[config.mk]
export PLATFORM = ihp-sg13g2
export DESIGN_NAME = pe_controller
export DESIGN_NICKNAME = d
export VERILOG_FILES = /design/src/rtl/pe_pkg.sv /design/src/rtl/pe_imm_gen.sv /design/src/rtl/pe_controller.sv
export SDC_FILE = /design/constraint.sdc
export NUM_CORES = 1
export LEC_CHECK = 0
export BUFFER_PORTS_ARGS = -buffer_cell sg13g2_buf_1
export CAP_MARGIN = 30
export CORE_ASPECT_RATIO = 1.2
export CORE_MARGIN = 22
export CORE_UTILIZATION = 50
export DETAILED_ROUTE_END_ITERATION = 8
export GPL_TIMING_DRIVEN = 0
export PLACE_DENSITY = 0.87
export SETUP_SLACK_MARGIN = 0.4
export SKIP_CTS_REPAIR_TIMING = 1
export SYNTH_ARGS = -nofsm -noshare
export SYNTH_HDL_FRONTEND = slang
export SYNTH_HIERARCHICAL = 1
export SYNTH_SLANG_ARGS = --single-unit
export TNS_END_PERCENT = 100
[constraint.sdc]
create_clock -name clk -period 3.5 [get_ports clk]
set_clock_uncertainty 0.1 [all_clocks]
set_input_delay 0.525 -clock clk [delete_from_list [all_inputs] [get_ports clk]]
set_output_delay 0.525 -clock clk [all_outputs]
set_load 0.03 [all_outputs]
[src/rtl/pe_pkg.sv]
// Shared definitions for the RV32I processing-element controller:
// opcodes, FSM states, datapath select encodings and branch resolution.
package pe_pkg;

    localparam logic [6:0] OP_IMM = 7'b0010011;
    localparam logic [6:0] OP     = 7'b0110011;
    localparam logic [6:0] LOAD   = 7'b0000011;
    localparam logic [6:0] STORE  = 7'b0100011;
    localparam logic [6:0] BRANCH = 7'b1100011;
    localparam logic [6:0] LUI    = 7'b0110111;
    localparam logic [6:0] AUIPC  = 7'b0010111;
    localparam logic [6:0] JAL    = 7'b1101111;
    localparam logic [6:0] JALR   = 7'b1100111;

    typedef enum logic [2:0] {
        FETCH, DECODE, OPER, EXEC, MEM, WB, PCUPD
    } state_e;

    localparam logic [4:0] ALU_ADD   = 5'b00000;
    localparam logic [4:0] ALU_SUB   = 5'b01000;
    localparam logic [4:0] ALU_SLT   = 5'b00010;
    localparam logic [4:0] ALU_SLTU  = 5'b00011;
    localparam logic [4:0] ALU_PASSB = 5'b10000;

    localparam logic [1:0] ASEL_RS1  = 2'd0;
    localparam logic [1:0] ASEL_PC   = 2'd1;
    localparam logic [1:0] ASEL_ZERO = 2'd2;

    localparam logic [1:0] BSEL_RS2  = 2'd0;
    localparam logic [1:0] BSEL_IMM  = 2'd1;
    localparam logic [1:0] BSEL_FOUR = 2'd2;

    localparam logic [1:0] OSEL_ALU  = 2'd0;
    localparam logic [1:0] OSEL_MEM  = 2'd1;
    localparam logic [1:0] OSEL_PC4  = 2'd2;

    function automatic logic is_known_op(input logic [6:0] o);
        case (o)
            OP_IMM, OP, LOAD, STORE, BRANCH, LUI, AUIPC, JAL, JALR: return 1'b1;
            default: return 1'b0;
        endcase
    endfunction

    // The ALU compares via SUB/SLT/SLTU, so every condition reduces to the zero flag.
    function automatic logic branch_taken(input logic [2:0] f3, input logic zero);
        case (f3)
            3'b000, 3'b101, 3'b111: return zero;
            3'b001, 3'b100, 3'b110: return !zero;
            default:                return 1'b0;
        endcase
    endfunction

endpackage

[src/rtl/pe_imm_gen.sv]
// Combinational immediate formatter: turns raw decoder immediate fields into
// the 32-bit operand for the instruction format implied by the opcode.
module pe_imm_gen
    import pe_pkg::*;
(
    input  logic [6:0]  op_i,
    input  logic [2:0]  funct3_i,
    input  logic [11:0] imm12_i,
    input  logic [19:0] immhi_i,
    output logic [31:0] imm_o
);

    always_comb begin
        imm_o = '0;
        case (op_i)
            OP_IMM: begin
                // Shift-immediates carry only a shift amount; upper bits hold funct7.
                if (funct3_i == 3'b001 || funct3_i == 3'b101)
                    imm_o = {27'b0, imm12_i[4:0]};
                else
                    imm_o = {{20{imm12_i[11]}}, imm12_i};
            end
            LOAD, STORE, JALR: imm_o = {{20{imm12_i[11]}}, imm12_i};
            BRANCH:            imm_o = {{19{imm12_i[11]}}, imm12_i, 1'b0};
            LUI, AUIPC:        imm_o = {immhi_i, 12'h000};
            JAL:               imm_o = {{11{immhi_i[19]}}, immhi_i, 1'b0};
            default:           imm_o = '0;
        endcase
    end

endmodule

[src/rtl/pe_controller.sv]
// Multi-cycle control FSM of the RV32I processing element: sequences fetch,
// decode, operand load, ALU, memory, writeback and PC update.
module pe_controller
    import pe_pkg::*;
#(
    parameter int PC_STEP = 4
) (
    input  logic        clk,
    input  logic        reset,
    input  logic [6:0]  op,
    input  logic [2:0]  funct3,
    input  logic [6:0]  funct7,
    input  logic [4:0]  rs1,
    input  logic [4:0]  rs2,
    input  logic [4:0]  rd,
    input  logic [11:0] imm12,
    input  logic [19:0] immhi,
    input  logic        decodeComplete,
    input  logic        dataReady,
    input  logic        ALUcomplete,
    input  logic [31:0] ALURes,
    input  logic        ALU0,
    input  logic        mem_ack,
    input  logic [31:0] PCin,
    output logic [31:0] PCout,
    output logic [4:0]  ALUsel,
    output logic [1:0]  Asel,
    output logic [1:0]  Bsel,
    output logic [1:0]  Osel,
    output logic [4:0]  rdOut,
    output logic        rdWrite,
    output logic        Aenable,
    output logic        Benable,
    output logic        IRenable,
    output logic        reg_reset,
    output logic        mem_read,
    output logic        mem_write,
    output logic [31:0] mem_address,
    output logic        reg_select,
    output logic [31:0] immvalue,
    output logic [4:0]  rs1Out,
    output logic [4:0]  rs2Out
);

    state_e      state_q, state_d;
    logic [31:0] pc_q, pc_d, maddr_q, maddr_d, imm_q, imm_d, alu_q, alu_d;
    logic [4:0]  rd_q, rd_d, rs1_q, rs1_d, rs2_q, rs2_d;
    logic [6:0]  op_q, op_d;
    logic [2:0]  f3_q, f3_d;
    logic        alt_q, alt_d, taken_q, taken_d;
    logic [31:0] imm_fmt;
    logic        unused_funct7;

    assign unused_funct7 = ^{funct7[6], funct7[4:0]};

    pe_imm_gen u_imm (
        .op_i     (op),
        .funct3_i (funct3),
        .imm12_i  (imm12),
        .immhi_i  (immhi),
        .imm_o    (imm_fmt)
    );

    function automatic logic [4:0] alu_sel_f(input logic [6:0] o, input logic [2:0] f3,
                                             input logic alt);
        case (o)
            OP:     return {1'b0, alt, f3};
            OP_IMM: return {1'b0, (f3 == 3'b101) ? alt : 1'b0, f3};
            BRANCH: begin
                case (f3[2:1])
                    2'b00:   return ALU_SUB;
                    2'b11:   return ALU_SLTU;
                    default: return ALU_SLT;
                endcase
            end
            LUI:     return ALU_PASSB;
            default: return ALU_ADD;
        endcase
    endfunction

    always_ff @(posedge clk or posedge reset) begin
        if (reset) state_q <= FETCH;
        else       state_q <= state_d;
    end

    always_comb begin
        state_d = state_q;
        case (state_q)
            FETCH:  state_d = DECODE;
            DECODE: if (decodeComplete) begin
                if (!is_known_op(op)) state_d = FETCH;
                else if (op == JAL)   state_d = WB;
                else                  state_d = OPER;
            end
            OPER:   if (dataReady) state_d = EXEC;
            EXEC:   if (ALUcomplete) begin
                if (op_q == LOAD || op_q == STORE) state_d = MEM;
                else if (op_q == BRANCH)           state_d = PCUPD;
                else                               state_d = WB;
            end
            MEM:    if (mem_ack) state_d = (op_q == LOAD) ? WB : PCUPD;
            WB:     state_d = PCUPD;
            PCUPD:  state_d = FETCH;
            default: state_d = FETCH;
        endcase
    end

    // Strobes are gated by reset so nothing fires while FETCH is held in reset.
    always_comb begin
        IRenable   = 1'b0;
        Aenable    = 1'b0;
        Benable    = 1'b0;
        rdWrite    = 1'b0;
        mem_read   = 1'b0;
        mem_write  = 1'b0;
        reg_select = 1'b0;
        ALUsel     = ALU_ADD;
        Asel       = ASEL_RS1;
        Bsel       = BSEL_RS2;
        Osel       = OSEL_ALU;
        if (!reset) begin
            case (state_q)
                FETCH: IRenable = 1'b1;
                OPER: begin
                    Aenable = 1'b1;
                    Benable = 1'b1;
                end
                EXEC: begin
                    ALUsel = alu_sel_f(op_q, f3_q, alt_q);
                    Asel   = (op_q == AUIPC) ? ASEL_PC : (op_q == LUI) ? ASEL_ZERO : ASEL_RS1;
                    Bsel   = (op_q == OP || op_q == BRANCH) ? BSEL_RS2 : BSEL_IMM;
                end
                MEM: begin
                    if (op_q == LOAD) begin
                        mem_read = 1'b1;
                    end else begin
                        mem_write  = 1'b1;
                        reg_select = 1'b1;
                    end
                end
                WB: begin
                    rdWrite = (rd_q != 5'd0);
                    Osel    = (op_q == LOAD) ? OSEL_MEM :
                              (op_q == JAL || op_q == JALR) ? OSEL_PC4 : OSEL_ALU;
                end
                default: ;
            endcase
        end
    end

    always_comb begin
        pc_d    = pc_q;
        maddr_d = maddr_q;
        imm_d   = imm_q;
        alu_d   = alu_q;
        rd_d    = rd_q;
        rs1_d   = rs1_q;
        rs2_d   = rs2_q;
        op_d    = op_q;
        f3_d    = f3_q;
        alt_d   = alt_q;
        taken_d = taken_q;
        case (state_q)
            DECODE: if (decodeComplete) begin
                op_d  = op;
                f3_d  = funct3;
                alt_d = funct7[5];
                rd_d  = rd;
                rs1_d = rs1;
                rs2_d = rs2;
                imm_d = imm_fmt;
                if (!is_known_op(op)) pc_d = PCin + 32'(PC_STEP);
            end
            EXEC: if (ALUcomplete) begin
                alu_d   = ALURes;
                taken_d = branch_taken(f3_q, ALU0);
                if (op_q == LOAD || op_q == STORE) maddr_d = ALURes;
            end
            PCUPD: begin
                case (op_q)
                    BRANCH:  pc_d = taken_q ? PCin + imm_q : PCin + 32'(PC_STEP);
                    JAL:     pc_d = PCin + imm_q;
                    JALR:    pc_d = alu_q & ~32'd1;
                    default: pc_d = PCin + 32'(PC_STEP);
                endcase
            end
            default: ;
        endcase
    end

    always_ff @(posedge clk or posedge reset) begin
        if (reset) begin
            pc_q    <= '0;
            maddr_q <= '0;
            imm_q   <= '0;
            alu_q   <= '0;
            rd_q    <= '0;
            rs1_q   <= '0;
            rs2_q   <= '0;
            op_q    <= '0;
            f3_q    <= '0;
            alt_q   <= 1'b0;
            taken_q <= 1'b0;
        end else begin
            pc_q    <= pc_d;
            maddr_q <= maddr_d;
            imm_q   <= imm_d;
            alu_q   <= alu_d;
            rd_q    <= rd_d;
            rs1_q   <= rs1_d;
            rs2_q   <= rs2_d;
            op_q    <= op_d;
            f3_q    <= f3_d;
            alt_q   <= alt_d;
            taken_q <= taken_d;
        end
    end

    assign PCout       = pc_q;
    assign mem_address = maddr_q;
    assign immvalue    = imm_q;
    assign rdOut       = rd_q;
    assign rs1Out      = rs1_q;
    assign rs2Out      = rs2_q;
    assign reg_reset   = reset;

endmodule

==> impl_metrics.py, run 1 <==
metrics = {
    "cells_and_area": {
        "fin_nets": 1616,
        "antenna_cells": 0,
        "multiInputGateArea_mm2": 0.00918,
        "drive_gt1_frac": 0.0648,
        "final_common_cell": "buf_1",
        "seqCellArea_mm2": 0.00769,
        "final_cell_mix": "375 x buf_1, 157 x dfrbpq_1, 127 x mux2_1",
        "fillers": 1857,
        "area_growth_pct": 20.6,
    },
    "routing": {
        "drc_errors": 0,
        "antenna_left": 0,
        "vias": 9738,
        "avgRoutedWirePerCell_um": 33.2,
        "routed_wl_um": 49200,
        "viasPerCell": 6.57,
        "firstDrtPassIters": 5,
        "initialDrtViolationCount": 682,
    },
    "yosys": {
        "synthesis.area_mm2": 0.0182,
        "yosysSeqAreaShare": 0.422,
        "synth_warnings": 4,
        "synth.avg_cell_area_um2": 16.2,
        "yosys.cell_types.count": 36,
        "synth_nets": 1259,
        "synthCells": 1124,
        "ys_ff_latch": 157,
        "synth-main-ff-cell": "dfrbpq_1",
    },
    "clock_network": {
        "cts_buffer_depth": 3,
        "htreeDepth": 5,
        "clock-root-buffer": "buf_8",
        "clk_pin_slew_ns": 0.03,
        "clock_latency_ns": 0.38,
        "cts-buffers-inserted": 49,
        "clkSinkCount": 157,
        "cts_tree": "built",
    },
    "floorplan": {
        "ios": 265,
        "nWellTaps": 0,
        "dieHeight_um": 253,
        "start_util": 0.504,
        "core_mm2": 0.0361,
        "num_rows": 55,
        "dieWidth_um": 218,
        "dieArea_mm2": 0.0552,
    },
    "placement": {
        "dp_slack_ns": 0.613,
        "gp_congestion": 0.605,
        "port_buffers": 231,
        "hpwl_um": 41400,
    },
    "setup_path": {
        "worstSetupPathType": "flop to output port",
        "path_max_fanout": 8,
        "startpoint_type": "flop",
        "cp-end-kind": "output port",
        "critPathArrivalTime_ns": 2.27,
        "r2r_slack_ns": 1.01,
        "crit_required_ns": 2.87,
    },
    "job": {
        "max-cap-violations": 0,
    },
    "sta": {
        "final.setup.tns_ns": 0,
        "drv_fanout": 1,
        "setup_violations": 0,
        "worstMarginPinSlew_ns": 0.589,
        "post-route-min-period_ns": 2.89,
        "slew-limit-headroom": 0.765,
        "hold_viol": 0,
        "rsz0062_at_grt": "false",
        "worst_slack_ns": 0.606,
        "drv_slew": 0,
        "max_freq_mhz": 346,
        "final.period_utilization": 0.827,
    },
    "outcome": {
        "status": "finished with violations",
        "violations": "max-fanout violations",
    },
    "global_route": {
        "track_usage": 0.116,
        "grt-ovfl-total": 0,
        "antenna_found_initial": 0,
        "grt_max_degree": 17,
        "grt_pass1_vias": 9420,
        "grt_pass1_wl_um": 71700,
    },
    "pwr": {
        "power_density_mw_per_mm2": 344,
        "p_leak_nw": 1030,
        "vdd_drop_max_mv": 4.34,
    },
    "worst_hold_path": {
        "hold_class": "flop to flop",
    },
}
[critical path, cell delays in order, from the launching register on]
cell,delay (ns)
dfrbpq_1,0.16
buf_1,0.14
nor2_1,0.08
nand3_1,0.10
buf_1,0.12
nor2_1,0.22
buf_2,0.17
buf_1,0.18
buf_1,0.16
buf_2,0.18
nand3_1,0.11
a21oi_1,0.09
buf_1,0.17
[area by class of cell]
| type | count | area share |
|---|---|---|
| inverters | 45 | 0.0112 |
| tie cells | 1 | 0.000331 |
| multi-input cells | 816 | 0.418 |
| flip-flops and latches | 157 | 0.350 |
| clock inverters | 3 | 0.000744 |
| clock buffers | 49 | 0.0685 |
| plain buffers | 105 | 0.0494 |
| repair buffers | 306 | 0.101 |
[report_power, final]
group          switching (mW)  internal (mW)
clock network           0.620           1.36
logic                    1.20          0.790
registers               0.265           3.33
total                    2.08           5.48
[logic make-up (layout without fill, tap and decap cells)]
family	count (synthesis)	in the layout	share of synthesized area
flops	157	157	0.422
other cells	1	1	0.000399
mux	127	127	0.127
compound gates	249	249	0.140
simple gates	354	354	0.169
xor+xnor	86	86	0.0686
buf+inv	150	508	0.0730
[cell usage after synthesis, types with 13 or more instances]
master | count | area (µm²)
xnor2_1 | 62 | 900
buf_8 | 13 | 307
mux2_1 | 127 | 2300
a221oi_1 | 25 | 363
nor3_1 | 25 | 227
nand2b_1 | 26 | 236
xor2_1 | 24 | 348
a21oi_1 | 48 | 435
buf_4 | 13 | 189
or2_1 | 16 | 145
nand3_1 | 27 | 245
and2_1 | 18 | 163
buf_1 | 70 | 508
inv_1 | 45 | 245
nor2_1 | 74 | 537
dfrbpq_1 | 157 | 7690
a22oi_1 | 69 | 749
nand2_1 | 107 | 777
o21ai_1 | 97 | 880
[state kept, by name (all words and copies together), names as in the netlist]
register and count:
PCout 32, rs2Out 5, rdOut 5, alt_q 1, state_q 3, immvalue 32, rs1Out 5, op_q 7
taken_q 1, mem_address 32, f3_q 3, alu_q 31
[routing by layer]
layer / share of wire / wire, µm / GRT usage / vias to the layer above
Metal1: - / - / - / 4760
Metal2: 0.46 / 22800 / 0.288 / 4420
Metal3: 0.44 / 21500 / 0.177 / 548
Metal4: 0.097 / 4790 / 0.0151 / 10
Metal5: 0.0012 / 59 / 0 / -
[final timing paths]
| kind | to | cells after the start | start |
|---|---|---|---|
| min in group asynchronous | mem_address[13] | 3 | reset |
| worst min register to register | PCout[3] | 2 | PCout[3] |
| worst min-delay path | PCout[3] | 2 | PCout[3] |
| max in group asynchronous | PCout[6] | 6 | reset |
| worst max-delay path | ALUsel[0] | 12 | op_q[3] |
| worst max register to register | mem_address[1] | 11 | state_q[1] |
[metrics by stage]
stage	instance area (µm²)	power (mW)	utilization	instances	hold WS, ns
final	22000	7.56	0.608	1482	0.182
after global routing	22000	7.86	0.608	1482	0.178
after CTS	22000	7.57	0.608	1482	0.182
after detailed placement	20400	5.59	0.566	1430	0.175
after global placement	19900	5.48	0.551	1355	0.171
after floorplan	18200	4.91	-	1124	0.173
No activity file was read; power rests on OpenSTA's default activity.
==> run 2, diff against run 1 <==
- clock period: 3.5 -> 2.5 ns (I/O delays scaled with it)
==> impl_metrics.py, run 2 (synthesis results as in run 1) <==
metrics = {
    "setup_path": {
        "crit_required_ns": 2.65,
        "cp-end-kind": "flop",
        "worstSetupPathType": "flop to flop",
        "path_max_fanout": 5,
        "r2r_end": "PCout[31]",
        "r2r_start": "immvalue[3]",
        "critPathArrivalTime_ns": 2.34,
        "reg2reg_depth": 13,
        "r2r_slack_ns": 0.31,
        "startpoint_type": "flop",
    },
    "cells_and_area": {
        "area_growth_pct": 24.5,
        "final_common_cell": "buf_1",
        "post-route-util": 0.627,
        "seqCellArea_mm2": 0.00771,
        "fin_nets": 1663,
        "multiInputGateArea_mm2": 0.00930,
        "final_cell_mix": "396 x buf_1, 149 x dfrbpq_1, 127 x mux2_1",
        "fillers": 1802,
        "antenna_cells": 0,
        "drive_gt1_frac": 0.100,
    },
    "worst_hold_path": {
        "hold_class": "primary input to flop",
        "min_from": "ALURes[0]",
        "worstHoldPathCells": 2,
        "hold_path_end": "mem_address[0]",
    },
    "floorplan": {
        "core_mm2": 0.0361,
        "start_util": 0.504,
        "dieWidth_um": 218,
        "nWellTaps": 0,
        "ios": 265,
        "dieArea_mm2": 0.0552,
        "dieHeight_um": 253,
        "num_rows": 55,
    },
    "routing": {
        "firstDrtPassIters": 5,
        "antenna_left": 0,
        "drc_errors": 0,
        "viasPerCell": 6.68,
        "avgRoutedWirePerCell_um": 33.4,
        "routed_wl_um": 51100,
        "vias": 10200,
        "initialDrtViolationCount": 898,
    },
    "clock_network": {
        "cts_tree": "built",
        "cts_buffer_depth": 3,
        "cts-buffers-inserted": 49,
        "clk_pin_slew_ns": 0.03,
        "clock-root-buffer": "buf_8",
        "htreeDepth": 5,
        "clock_latency_ns": 0.38,
        "clkSinkCount": 157,
    },
    "outcome": {
        "violations": "max-fanout violations",
        "status": "finished with violations",
    },
    "global_route": {
        "grt-ovfl-total": 0,
        "grt_max_degree": 17,
        "track_usage": 0.117,
        "grt_pass1_vias": 9416,
        "antenna_found_initial": 0,
        "grt_pass1_wl_um": 72000,
    },
    "pwr": {
        "p_leak_nw": 1000,
        "vdd_drop_max_mv": 7.17,
        "power_density_mw_per_mm2": 473,
        "p_total_mw": 10.7,
    },
    "sta": {
        "slew-limit-headroom": 0.848,
        "drv_slew": 0,
        "setup_violations": 0,
        "post-route-min-period_ns": 2.19,
        "max_freq_mhz": 458,
        "drv_fanout": 1,
        "worstMarginPinSlew_ns": 0.380,
        "rsz0062_at_grt": "true",
        "hold_viol": 0,
        "final.period_utilization": 0.874,
    },
    "placement": {
        "port_buffers": 231,
        "hpwl_um": 41300,
        "gp_congestion": 0.610,
    },
    "job": {
        "max-cap-violations": 0,
    },
}
-- run 2: changes by cell type in the layout (fill, tap and decap cells not counted), moves of 5 or more --
cell      change
dfrbpq_1      -8
nor2_1        -6
nor3_2        +5
nor3_1        -5
nor2_2        +6
buf_1        +21
buf_2        +18
dfrbpq_2      +8
-- run 2: cell type report --
class	count	share of cell area
sequential	157	0.340
clock buffer	49	0.0664
buffer	105	0.0532
clock inverter	3	0.000721
timing repair buffer	353	0.118
multi-input combinational	816	0.411
inverter	45	0.0111
tie	1	0.000320
-- run 2: metrics by stage --
| stage | hold WS, ns | worst slack, ns | setup TNS (ns) | cell area, µm² | cells |
|---|---|---|---|---|---|
| floorplan | 0.173 | 0.341 | 0 | 18300 | 1124 |
| global placement | 0.171 | 0.0364 | 0 | 19900 | 1355 |
| detailed placement | 0.174 | -0.176 | -0.837 | 20500 | 1431 |
| CTS | 0.0640 | -0.321 | -0.937 | 22000 | 1483 |
| global route | 0.0143 | 0.213 | 0 | 22700 | 1529 |
| finish | 0.0811 | 0.314 | 0 | 22700 | 1529 |
-- run 2: report_power, final --
group,internal [mW],switching [mW]
registers,4.66,0.379
logic,1.17,1.74
clock network,1.90,0.874
total,7.74,2.99
-- run 2: worst max path at each step --
stage | startpoint | end | slack (ns) | depth (start not counted)
after CTS | op_q[3] | ALUsel[0] | -0.32 | 12
after detailed placement | PCin[2] | PCout[21] | -0.18 | 15
after global routing | op_q[3] | ALUsel[0] | 0.21 | 12
final | immvalue[3] | PCout[31] | 0.31 | 13
after global placement | PCin[5] | PCout[21] | 0.04 | 14
after floorplan | PCin[5] | PCout[21] | 0.34 | 14
-- run 2: critical path: stages (launching register included) --
cell and delay, ns:
dfrbpq_2 0.20, xnor2_1 0.13, nor4_2 0.19, a221oi_1 0.11
buf_2 0.11, or2_1 0.16, a221oi_1 0.16, buf_2 0.13
nand2b_2 0.11, nor3_2 0.05, or4_1 0.24, o21ai_1 0.16
xnor2_1 0.15, o21ai_1 0.07
-- run 2: routing by layer --
layer,part of all wire,wire (µm),track usage,vias to the layer above
Metal5,0.0013,67,0,-
Metal1,-,-,-,4850
Metal4,0.11,5740,0.0108,25
Metal3,0.43,21900,0.177,720
Metal2,0.46,23300,0.295,4612
==> run 3, diff against run 2 <==
- CELL_PAD_IN_SITES_DETAIL_PLACEMENT: default -> 1
- CELL_PAD_IN_SITES_GLOBAL_PLACEMENT: default -> 1
- CORE_UTILIZATION: 50 -> 39
==> impl_metrics.py, run 3 (synthesis results as in run 1) <==
metrics = {
    "pwr": {
        "p_leak_nw": 1450,
        "vdd_drop_max_mv": 9.84,
        "p_total_mw": 10.8,
        "power_density_mw_per_mm2": 475,
        "sw_frac_of_total": 0.283,
        "clock_power_share": 0.259,
        "p_switching_mw": 3.05,
        "internal_power_mw": 7.75,
        "p_comb_frac": 0.275,
        "pwr-share-seq": 0.467,
    },
    "clock_network": {
        "clock-root-buffer": "buf_8",
        "cts-buffers-inserted": 49,
        "cts_buffer_depth": 3,
        "htreeDepth": 5,
        "clk_pin_slew_ns": 0.03,
        "clkSinkCount": 157,
        "clock_latency_ns": 0.37,
        "cts_tree": "built",
    },
    "floorplan": {
        "ios": 265,
        "dieHeight_um": 281,
        "dieArea_mm2": 0.0677,
        "start_util": 0.395,
        "core_mm2": 0.0461,
        "num_rows": 62,
        "nWellTaps": 0,
        "dieWidth_um": 241,
    },
    "setup_path": {
        "critPathArrivalTime_ns": 2.37,
        "crit_buf_inv": 3,
        "cp.depth": 14,
        "crit_family": "compound AO/OA/AOI/OAI gates",
        "path_max_fanout": 7,
        "crit_top_cell": "o21ai_1",
        "cp-end-kind": "flop",
        "crit_required_ns": 2.63,
        "reg2reg_depth": 14,
        "worstSetupPathType": "flop to flop",
        "max_stage_delay_ns": 0.22,
        "crit_slowest_cell": "dfrbpq_1",
        "path_cells": "buf_4 -> xnor2_1 -> nor3_2 -> buf_2 -> and4_1 -> a21oi_1 -> a221oi_1 -> buf_1 -> o21ai_1 -> o21ai_1 -> o21ai_1 -> xnor2_1 -> mux2_1 -> a221oi_1",
        "startpoint_type": "flop",
    },
    "placement": {
        "dp_slack_ns": -0.226,
        "hpwl_um": 45800,
        "gp_congestion": 0.583,
        "port_buffers": 231,
    },
    "sta": {
        "setup_violations": 0,
        "worstMarginPinSlew_ns": 0.389,
        "hold_viol": 0,
        "post-route-min-period_ns": 2.24,
        "worst_slack_ns": 0.256,
        "holdWs_ns": 0.0917,
        "slew-limit-headroom": 0.845,
        "final.period_utilization": 0.898,
        "drv_slew": 0,
        "rsz0062_at_grt": "true",
        "max_freq_mhz": 446,
        "drv_fanout": 1,
    },
    "routing": {
        "avgRoutedWirePerCell_um": 36.6,
        "antenna_left": 0,
        "vias": 10000,
        "routed_wl_um": 56000,
        "drc_errors": 0,
        "viasPerCell": 6.54,
        "firstDrtPassIters": 4,
        "initialDrtViolationCount": 672,
    },
    "outcome": {
        "violations": "max-fanout violations",
        "status": "finished with violations",
    },
    "worst_hold_path": {
        "hold_class": "primary input to flop",
        "worstHoldPathCells": 2,
    },
    "cells_and_area": {
        "fillers": 3187,
        "final_common_cell": "buf_1",
        "antenna_cells": 0,
        "area_growth_pct": 25.0,
        "fin_nets": 1663,
        "drive_gt1_frac": 0.106,
        "final_cell_mix": "392 x buf_1, 151 x dfrbpq_1, 127 x mux2_1",
    },
    "job": {
        "max-cap-violations": 0,
    },
    "global_route": {
        "grt-ovfl-total": 0,
        "antenna_found_initial": 0,
        "grt_max_degree": 17,
        "track_usage": 0.106,
        "grt_pass1_vias": 10100,
        "grt_pass1_wl_um": 79500,
    },
}
-- run 3: power groups by stage --
| stage | Combinational (mW) | Clock (mW) | Sequential [mW] |
|---|---|---|---|
| after detailed placement | 2.83 | 0 | 5.05 |
| after global placement | 2.67 | 0 | 5.03 |
| after CTS | 2.85 | 2.81 | 5.04 |
| after global routing | 3.20 | 2.94 | 5.13 |
| after floorplan | 1.44 | 0 | 5.42 |
| final | 2.97 | 2.79 | 5.04 |
-- run 3: layer usage --
| metal | GRT usage | routed length [µm] |
|---|---|---|
| Metal5 | 0 | 0 |
| Metal3 | 0.167 | 24900 |
| Metal4 | 0.00457 | 3230 |
| Metal2 | 0.265 | 27800 |
-- run 3: final timing paths --
kind / slack (ns) / to / start
setup / recovery: 0.26 / PCout[23] / immvalue[14]
hold / removal: 0.09 / mem_address[0] / ALURes[0]
setup reg to reg: 0.26 / PCout[23] / immvalue[14]
hold reg to reg: 0.18 / PCout[5] / PCout[5]
max in group asynchronous: 0.98 / alu_q[20] / reset
min in group asynchronous: 0.61 / mem_address[13] / reset
-- run 3: layout make-up --
cell class	instances	area (µm²)	share of cell area
flip-flops and latches	157	7700	0.338
tie cells	1	7.26	0.000319
clock buffers	49	1500	0.0661
plain buffers	105	1220	0.0537
inverters	45	252	0.0111
clock inverters	3	16.3	0.000718
repair buffers	353	2710	0.119
multi-input cells	816	9340	0.410
-- run 3: stage by stage --
step	instance area, µm²	TNS [ns]	util	instances
after detailed placement	20500	-3.60	0.444	1432
after global placement	19900	0	0.432	1355
after floorplan	18300	0	-	1124
after CTS	22000	-2.50	0.477	1484
after global routing	22800	0	0.493	1529
final	22800	0	0.493	1529
